### src/rtl/mem_arb_pkg.sv
// Shared constants and FSM encoding for the two-port memory arbiter.
package mem_arb_pkg;

  localparam logic PORT0 = 1'b0;
  localparam logic PORT1 = 1'b1;

  // Wide enough for MAX_BURST up to 15
  localparam int unsigned CNT_W = 4;

  typedef enum logic [1:0] {
    IDLE  = 2'd0,
    LOCK0 = 2'd1,
    LOCK1 = 2'd2
  } arb_state_e;

endpackage

### src/rtl/mem_arbiter_if.sv
// Port-side and memory-side bus of the two-port memory arbiter.
interface mem_arbiter_if #(
  parameter int unsigned ADDR_W = 16,
  parameter int unsigned DATA_W = 8
);

  logic              req0, req1;
  logic              lock0, lock1;
  logic              we0, we1;
  logic [ADDR_W-1:0] addr0, addr1;
  logic [DATA_W-1:0] wdata0, wdata1;
  logic              gnt0, gnt1;
  logic [DATA_W-1:0] rdata0, rdata1;
  logic              rvalid0, rvalid1;
  logic              mem_en;
  logic              mem_we;
  logic [ADDR_W-1:0] mem_addr;
  logic [DATA_W-1:0] mem_wdata;
  logic [DATA_W-1:0] mem_rdata;

  modport slave (
    input  req0, req1, lock0, lock1, we0, we1, addr0, addr1, wdata0, wdata1, mem_rdata,
    output gnt0, gnt1, rdata0, rdata1, rvalid0, rvalid1, mem_en, mem_we, mem_addr, mem_wdata
  );

  modport master (
    output req0, req1, lock0, lock1, we0, we1, addr0, addr1, wdata0, wdata1, mem_rdata,
    input  gnt0, gnt1, rdata0, rdata1, rvalid0, rvalid1, mem_en, mem_we, mem_addr, mem_wdata
  );

endinterface

### src/rtl/mem_arbiter.sv
// Two-port round-robin memory arbiter with zero-cycle grant and bounded locked bursts.
module mem_arbiter
  import mem_arb_pkg::*;
#(
  parameter int unsigned ADDR_W    = 16,
  parameter int unsigned DATA_W    = 8,
  parameter int unsigned MAX_BURST = 4
) (
  input logic          clk,
  input logic          reset,
  mem_arbiter_if.slave bus
);

  arb_state_e        state_q, state_d;
  logic              last_owner_q, last_owner_d;
  logic [CNT_W-1:0]  burst_q, burst_d, burst_inc;
  logic [1:0]        rvalid_q, rvalid_d, rvalid_v;
  logic [DATA_W-1:0] rdata0_q, rdata0_d, rdata1_q, rdata1_d;

  logic              gnt0, gnt1, acc, sel, sel_we, sel_lock;
  logic [ADDR_W-1:0] sel_addr;
  logic [DATA_W-1:0] sel_wdata;

  always_ff @(posedge clk) begin
    if (reset) begin
      state_q      <= IDLE;
      last_owner_q <= PORT1;
      burst_q      <= '0;
      rvalid_q     <= '0;
      rdata0_q     <= '0;
      rdata1_q     <= '0;
    end else begin
      state_q      <= state_d;
      last_owner_q <= last_owner_d;
      burst_q      <= burst_d;
      rvalid_q     <= rvalid_d;
      rdata0_q     <= rdata0_d;
      rdata1_q     <= rdata1_d;
    end
  end

  // Grant, beat mux and next-state; a granted port always has its request high
  always_comb begin
    gnt0         = 1'b0;
    gnt1         = 1'b0;
    state_d      = state_q;
    last_owner_d = last_owner_q;
    burst_d      = burst_q;
    rvalid_d     = '0;

    if (!reset) begin
      case (state_q)
        IDLE: begin
          if (bus.req0 && bus.req1) begin
            gnt0 = (last_owner_q == PORT1);
            gnt1 = (last_owner_q == PORT0);
          end else begin
            gnt0 = bus.req0;
            gnt1 = bus.req1;
          end
        end
        LOCK0:   gnt0 = bus.req0;
        LOCK1:   gnt1 = bus.req1;
        default: ;
      endcase
    end

    acc       = gnt0 | gnt1;
    sel       = gnt1 ? PORT1 : PORT0;
    sel_we    = (sel == PORT1) ? bus.we1    : bus.we0;
    sel_lock  = (sel == PORT1) ? bus.lock1  : bus.lock0;
    sel_addr  = (sel == PORT1) ? bus.addr1  : bus.addr0;
    sel_wdata = (sel == PORT1) ? bus.wdata1 : bus.wdata0;
    burst_inc = burst_q + CNT_W'(1);

    if (acc) begin
      last_owner_d = sel;
      if (!sel_we) rvalid_d = (sel == PORT1) ? 2'b10 : 2'b01;
      // The beat that reaches MAX_BURST releases ownership even with lock held
      if (sel_lock && (burst_inc < CNT_W'(MAX_BURST))) begin
        state_d = (sel == PORT1) ? LOCK1 : LOCK0;
        burst_d = burst_inc;
      end else begin
        state_d = IDLE;
        burst_d = '0;
      end
    end else if (state_q != IDLE) begin
      state_d = IDLE;
      burst_d = '0;
    end
  end

  // Read data passes straight through on the valid cycle and is held afterwards
  always_comb begin
    rvalid_v = rvalid_q & {2{~reset}};
    rdata0_d = rvalid_v[0] ? bus.mem_rdata : rdata0_q;
    rdata1_d = rvalid_v[1] ? bus.mem_rdata : rdata1_q;
  end

  assign bus.gnt0      = gnt0;
  assign bus.gnt1      = gnt1;
  assign bus.mem_en    = acc;
  assign bus.mem_we    = acc & sel_we;
  assign bus.mem_addr  = sel_addr;
  assign bus.mem_wdata = sel_wdata;
  assign bus.rvalid0   = rvalid_v[0];
  assign bus.rvalid1   = rvalid_v[1];
  assign bus.rdata0    = rdata0_d;
  assign bus.rdata1    = rdata1_d;

endmodule

### src/flat_wrapper.sv
// flat-port wrapper written by rule: the top's interface ports become plain ports
module mem_arbiter_flat import mem_arb_pkg::*;
#(
  parameter int unsigned ADDR_W    = 16,
  parameter int unsigned DATA_W    = 8,
  parameter int unsigned MAX_BURST = 4
)
  (clk, reset, bus_req0, bus_req1, bus_lock0, bus_lock1, bus_we0, bus_we1, bus_addr0, bus_addr1, bus_wdata0, bus_wdata1, bus_mem_rdata, bus_gnt0, bus_gnt1, bus_rdata0, bus_rdata1, bus_rvalid0, bus_rvalid1, bus_mem_en, bus_mem_we, bus_mem_addr, bus_mem_wdata);
  mem_arbiter_if #(.ADDR_W(ADDR_W), .DATA_W(DATA_W)) bus_i ();
  input logic clk;
  input logic reset;
  input wire logic [$bits(bus_i.req0)-1:0] bus_req0;
  input wire logic [$bits(bus_i.req1)-1:0] bus_req1;
  input wire logic [$bits(bus_i.lock0)-1:0] bus_lock0;
  input wire logic [$bits(bus_i.lock1)-1:0] bus_lock1;
  input wire logic [$bits(bus_i.we0)-1:0] bus_we0;
  input wire logic [$bits(bus_i.we1)-1:0] bus_we1;
  input wire logic [$bits(bus_i.addr0)-1:0] bus_addr0;
  input wire logic [$bits(bus_i.addr1)-1:0] bus_addr1;
  input wire logic [$bits(bus_i.wdata0)-1:0] bus_wdata0;
  input wire logic [$bits(bus_i.wdata1)-1:0] bus_wdata1;
  input wire logic [$bits(bus_i.mem_rdata)-1:0] bus_mem_rdata;
  output wire logic [$bits(bus_i.gnt0)-1:0] bus_gnt0;
  output wire logic [$bits(bus_i.gnt1)-1:0] bus_gnt1;
  output wire logic [$bits(bus_i.rdata0)-1:0] bus_rdata0;
  output wire logic [$bits(bus_i.rdata1)-1:0] bus_rdata1;
  output wire logic [$bits(bus_i.rvalid0)-1:0] bus_rvalid0;
  output wire logic [$bits(bus_i.rvalid1)-1:0] bus_rvalid1;
  output wire logic [$bits(bus_i.mem_en)-1:0] bus_mem_en;
  output wire logic [$bits(bus_i.mem_we)-1:0] bus_mem_we;
  output wire logic [$bits(bus_i.mem_addr)-1:0] bus_mem_addr;
  output wire logic [$bits(bus_i.mem_wdata)-1:0] bus_mem_wdata;
  assign bus_i.req0 = bus_req0;
  assign bus_i.req1 = bus_req1;
  assign bus_i.lock0 = bus_lock0;
  assign bus_i.lock1 = bus_lock1;
  assign bus_i.we0 = bus_we0;
  assign bus_i.we1 = bus_we1;
  assign bus_i.addr0 = bus_addr0;
  assign bus_i.addr1 = bus_addr1;
  assign bus_i.wdata0 = bus_wdata0;
  assign bus_i.wdata1 = bus_wdata1;
  assign bus_i.mem_rdata = bus_mem_rdata;
  assign bus_gnt0 = bus_i.gnt0;
  assign bus_gnt1 = bus_i.gnt1;
  assign bus_rdata0 = bus_i.rdata0;
  assign bus_rdata1 = bus_i.rdata1;
  assign bus_rvalid0 = bus_i.rvalid0;
  assign bus_rvalid1 = bus_i.rvalid1;
  assign bus_mem_en = bus_i.mem_en;
  assign bus_mem_we = bus_i.mem_we;
  assign bus_mem_addr = bus_i.mem_addr;
  assign bus_mem_wdata = bus_i.mem_wdata;
  mem_arbiter #(.ADDR_W(ADDR_W), .DATA_W(DATA_W), .MAX_BURST(MAX_BURST)) u_core (.clk(clk), .reset(reset), .bus(bus_i));
endmodule
### config.mk
export PLATFORM = ihp-sg13g2
export DESIGN_NAME = mem_arbiter_flat
export DESIGN_NICKNAME = d
export VERILOG_FILES = /design/src/rtl/mem_arb_pkg.sv /design/src/rtl/mem_arbiter_if.sv /design/src/rtl/mem_arbiter.sv /design/src/flat_wrapper.sv
export SDC_FILE = /design/constraint.sdc
export NUM_CORES = 1
export LEC_CHECK = 0
export BUFFER_PORTS_ARGS = -buffer_cell sg13g2_buf_4
export CAP_MARGIN = 5
export CELL_PAD_IN_SITES_DETAIL_PLACEMENT = 1
export CELL_PAD_IN_SITES_GLOBAL_PLACEMENT = 1
export CORE_ASPECT_RATIO = 0.75
export CORE_UTILIZATION = 32
export DETAILED_ROUTE_END_ITERATION = 16
export GPL_ROUTABILITY_DRIVEN = 1
export HOLD_SLACK_MARGIN = 0.1
export PLACE_DENSITY = 0.88
export SYNTH_ARGS = -nofsm -noshare
export SYNTH_HDL_FRONTEND = slang
export SYNTH_SLANG_ARGS = --single-unit
### constraint.sdc
create_clock -name clk -period 3.05 [get_ports clk]
set_clock_uncertainty 0.1 [all_clocks]
set_input_delay 0.4575 -clock clk [delete_from_list [all_inputs] [get_ports clk]]
set_output_delay 0.4575 -clock clk [all_outputs]
set_load 0.02 [all_outputs]
==> results of run 1 <==
-- routing by layer --
metal / up-vias / global-route usage, % / wire [um]
Metal1: 685 / - / -
Metal2: 522 / 15.6 / 3670
Metal3: 4 / 12.7 / 3780
Metal4: 0 / 0 / 48
Metal5: - / 0 / 0
-- cell usage in the layout (no fill, tap or decap), drive strengths merged --
master / n
or3: 2
nand2b: 3
nand3: 1
and2: 20
nor2b: 3
nand2: 2
buf: 122
inv: 5
dfrbpq: 23
mux2: 42
tiehi: 23
or2: 1
a221oi: 2
nor2: 4
and4: 1
nand3b: 1
a22oi: 1
nor3: 1
a21oi: 2
-- sequential cells by signal, summed over array words and instances (netlist names) --
name	cells
u_core.burst_q	2
u_core.last_owner_q	1
u_core.rdata0_q	8
u_core.rdata1_q	8
u_core.rvalid_q	2
u_core.state_q	2
-- per-stage QoR --
step           cells  worst slack (ps)  util, %  power, W  hold WS [ps]
2_1_floorplan    143              1440        -  0.000495           251
3_3_place_gp     253               826     57.4  0.000586           278
3_5_place_dp     253               778     57.4  0.000588           284
4_1_cts          259               770     58.5  0.000712           287
5_1_grt          259               618     58.5  0.000734           280
6_report         259               760     58.5  0.000707           290
-- path summary, 6_finish.rpt --
path                                   startpoint           endpoint  slack (ps)  cells after the start
worst max-delay path                        reset   bus_mem_addr[13]         760                      7
worst max register to register  u_core.state_q[1]  u_core.burst_q[1]        1660                      6
worst min register to register  u_core.burst_q[1]  u_core.burst_q[1]         290                      3
worst min-delay path            u_core.burst_q[1]  u_core.burst_q[1]         290                      3
-- layout make-up --
cell class / count / area (um2)
timing repair buffer: 117 / 1640
fill: 488 / 3010
multi-input combinational: 86 / 1200
sequential: 23 / 1130
inverter: 4 / 21.8
clock inverter: 1 / 5.44
clock buffer: 5 / 72.6
tie: 23 / 167
-- cell usage after synthesis (all sizes together) --
| cell type | n | share of area (%) |
|---|---|---|
| a21oi | 2 | 0.74 |
| nor2 | 4 | 1.3 |
| tiehi | 1 | 0.30 |
| or2 | 1 | 0.37 |
| or3 | 2 | 1.1 |
| and4 | 1 | 0.59 |
| a221oi | 2 | 1.2 |
| a22oi | 1 | 0.44 |
| nand2b | 3 | 1.6 |
| nand3b | 1 | 0.52 |
| nor2b | 3 | 1.3 |
| dfrbpq | 23 | 46 |
| nand2 | 2 | 0.59 |
| inv | 4 | 0.89 |
| mux2 | 42 | 31 |
| buf | 7 | 4.1 |
| nor3 | 1 | 0.37 |
| and2 | 20 | 7.4 |
| nand3 | 1 | 0.37 |
-- worst register-to-register path, stage by stage (launching register included) --
cell and delay [ps]:
dfrbpq_1 200, nand3b_1 100, nand3_1 320, buf_1 210, a22oi_1 150, a21oi_1 100, or2_1 100
-- kinds of logic after synthesis --
logic type	after synthesis	share of synthesized area, %
multiplexers	42	31.0
AO/OA/AOI/OAI	5	2.36
buffers and inverters	11	5.02
AND/OR/NAND/NOR	39	15.4
flip-flops	23	45.9
other	1	0.295
-- report_power, final --
part / switching, W / total [W] / internal, W
logic: 0.0000644 / 0.000163 / 0.0000989
clock network: 0.0000643 / 0.000126 / 0.0000614
registers: 0.00000222 / 0.000418 / 0.000416
total: 0.000131 / 0.000707 / 0.000576
==> impl_metrics.yaml, run 1 <==
grt:
  grt_max_degree: 9
  grt_pass1_vias: 1490
  antenna_found_initial: 0
  track_usage_pct: 7.03
  gr-total-overflow: 0
  grt_pass1_wl_mm: 11.4
final_layout:
  nets: 324
  n_antenna_cell: 0
  synthToLayoutAreaGrowth_pct: 72.3
  final_layout_size_suffix_gt1_share_pct: 45.9
  finalInstanceArea_um2: 4230
timing:
  drv_fanout: 0
  finalHoldViolations: 0
  final.period_utilization_pct: 75.1
  maxSlewHeadroom_pct: 85.8
  rsz0062_at_grt: "false"
  finalMaxSlewViolations: 0
  finalSetupTns_ps: 0
  fmax_mhz: 437
  tightest_slew_ps: 356
  finalSetupViolCount: 0
  post-route-min-period_ps: 2290
setup_path:
  slowest_stage: "nand3_1"
  path_buf_inv: 5
  crit_chain: "buf_4 > inv_1 > nand3_1 > buf_1 > buf_1 > mux2_1 > buf_4"
  crit_family: "buffers and inverters"
  worstPathArrival_ps: 1730
  max_stage_delay_ps: 340
  cp-start-kind: "primary input"
  cp.required_ps: 2490
  path_class: "primary input to output pin"
  critPathCaptureType: "output pin"
  crit_fanout: 8
synthesis:
  yosysSeqAreaShare_pct: 45.9
  synth.distinct_cells: 26
  syn_area_per_cell_um2: 20.3
  yosys_warnings: 1
  ys_seq_elements: 23
  synth.cell_area_um2: 2460
  syn_inst: 121
detailed_routing:
  first_pass_iters: 4
  drtIter0Drc: 34
  wire_per_inst_um: 28.9
  via_per_inst: 4.68
  vias: 1211
  drt-total-wl_mm: 7.50
  drc: 0
  drtAntennaViolNets: 0
clock_network:
  postCtsHoldBufs: 0
  cts_tree: "built"
  ctsHtreeMaxLevel: 2
  cts_setup_buffers: 0
  clockBufferDepth: 2
  tritoncts_num_sinks: 23
  clock_latency_ps: 190
  cts_buffers: 5
  clkSlewWorstSetupHoldPaths_ps: 40
  cts_resized: 0
  cts_root_buf: "buf_4"
die:
  tapCellCount: 0
  dieArea_um2: 15100
  die_w_um: 136
  pin_count: 110
  die_h_um: 111
  num_rows: 19
  core_area_um2: 7240
  initial_utilization_pct: 33.9
placed_design:
  io_buffer_count: 109
  place_congestion: 0.636
  hpwl_mm: 6.75
  place_area_um2: 4150
hold_path:
  hp-class: "register to register"
power:
  power.density_nw_per_um2: 167
  p_leak_nw: 201
  peakVddDrop_uv: 1020
status:
  status: "complete, no violations"
run:
  drv_cap: 0
(Power assumes the default switching activity.)
==> inputs of run 2 (changes only) <==
==> constraint.sdc (replaced) <==
create_clock -name clk -period 2.2 [get_ports clk]
set_clock_uncertainty 0.1 [all_clocks]
set_input_delay 0.33 -clock clk [delete_from_list [all_inputs] [get_ports clk]]
set_output_delay 0.33 -clock clk [all_outputs]
set_load 0.02 [all_outputs]
==> run 2 against run 1 <==
  * Critical path type unchanged
  * Critical endpoint unchanged
  * Global-route usage decreased by 0.45 points
  * Clock power increased by 33%
  * Setup slack got worse by 260 ps
  * Sequential share of layout area unchanged
==> impl_metrics.yaml, run 2 (same netlist as run 1, synthesis figures left out) <==
status:
  status: "complete, no violations"
grt:
  grt_max_degree: 9
  grt_pass1_vias: 1514
  antenna_found_initial: 0
  track_usage_pct: 6.59
  gr-total-overflow: 0
  grt_pass1_wl_mm: 10.7
clock_network:
  postCtsHoldBufs: 0
  cts_tree: "built"
  cts_root_buf: "buf_4"
  tritoncts_num_sinks: 23
  cts_setup_buffers: 0
  ctsHtreeMaxLevel: 2
  cts_buffers: 5
  clkSlewWorstSetupHoldPaths_ps: 40
  clock_latency_ps: 180
  clockBufferDepth: 2
  cts_resized: 0
die:
  num_rows: 19
  die_w_um: 136
  initial_utilization_pct: 33.9
  pin_count: 110
  die_h_um: 111
  core_area_um2: 7240
  dieArea_um2: 15100
  tapCellCount: 0
setup_path:
  cp-start-kind: "primary input"
  path_class: "primary input to output pin"
  crit_fanout: 8
  cp.required_ps: 1770
  worstPathArrival_ps: 1270
  critPathCaptureType: "output pin"
detailed_routing:
  wire_per_inst_um: 28.0
  drc: 0
  vias: 1199
  first_pass_iters: 3
  drt-total-wl_mm: 7.24
  via_per_inst: 4.63
  drtAntennaViolNets: 0
  drtIter0Drc: 26
final_layout:
  finalInstanceArea_um2: 4230
  n_antenna_cell: 0
  finalNonFillerCells: 259
  final_common_cell: "buf_4"
  nets: 324
  synthToLayoutAreaGrowth_pct: 72.3
  top_regs: "u_core.rdata0_q: 8 flops, u_core.rdata1_q: 8 flops"
  fillers: 472
  final_layout_size_suffix_gt1_share_pct: 45.9
  mostFrequentLayoutCells: "buf_4 (114), mux2_1 (42), dfrbpq_1 (23), tiehi (23), and2_1 (20)"
  postLayoutCoreUtil_pct: 58.5
placed_design:
  placed_cells: 253
  place_congestion: 0.633
  io_buffer_count: 109
  hpwl_mm: 6.55
  place_area_um2: 4150
hold_path:
  hp-class: "primary input to register"
timing:
  finalMaxSlewViolations: 0
  final.period_utilization_pct: 77.1
  finalHoldViolations: 0
  finalSetupTns_ps: 0
  maxSlewHeadroom_pct: 84.0
  drv_fanout: 0
  finalSetupViolCount: 0
  tightest_slew_ps: 401
  rsz0062_at_grt: "false"
  post-route-min-period_ps: 1700
  fmax_mhz: 589
power:
  peakVddDrop_uv: 1900
  p_sw_share_pct: 17.9
  p_leak_nw: 203
  finalPower_w: 0.000974
  p_seq_share_pct: 59.6
  p_sw_w: 0.000175
  clockPowerShare_pct: 17.3
  combPwrFrac_pct: 23.2
  p_int_w: 0.000799
  power.density_nw_per_um2: 230
run:
  drv_cap: 0
[run 2: cell counts in the layout (fill, tap and decap cells not counted)]
Identical to the previous run, type by type.
[run 2: worst paths after layout]
path | end | cells past startpoint | slack, ps | from
hold reg to reg | u_core.rdata0_q[2] | 2 | 300 | u_core.rdata0_q[2]
setup / recovery | bus_mem_addr[13] | 6 | 500 | reset
setup reg to reg | u_core.burst_q[1] | 6 | 930 | u_core.state_q[1]
hold / removal | u_core.rvalid_q[0] | 2 | 180 | bus_we0
[run 2: through the flow]
step	hold slack, ps	setup slack, ps
3_5_place_dp	289	471
4_1_cts	170	466
5_1_grt	168	383
2_1_floorplan	251	845
3_3_place_gp	280	507
6_report	176	503
[run 2: area by class of cell]
type                            count  area (um2)  area share [%]
Clock buffer                        5        72.6            1.71
Timing Repair Buffer              117        1640            38.7
Clock inverter                      1        5.44           0.129
Sequential cell                    23        1130            26.6
Tie cell                           23         167            3.94
Inverter                            4        21.8           0.514
Multi-Input combinational cell     86        1200            28.3
[run 2: critical path, cell delays in order]
cell and delay [ps]:
buf_4 80, inv_1 100, nand3_1 230, buf_1 240, mux2_1 190, buf_4 100
[run 2: power by group through the flow]
stage          combinational (W)  clock [W]  sequential, W
3_5_place_dp            0.000228          0       0.000587
5_1_grt                 0.000241   0.000190       0.000580
3_3_place_gp            0.000224          0       0.000587
2_1_floorplan          0.0000999          0       0.000586
6_report                0.000226   0.000168       0.000580
4_1_cts                 0.000228   0.000176       0.000580
[run 2: metal layers]
metal	up-vias	share of wire, %	GRT usage (%)	wire, um
Metal1	691	-	-	-
Metal5	-	0	0	0
Metal4	0	0.028	0	2
Metal3	2	52	12.8	3800
Metal2	506	47	13.5	3440
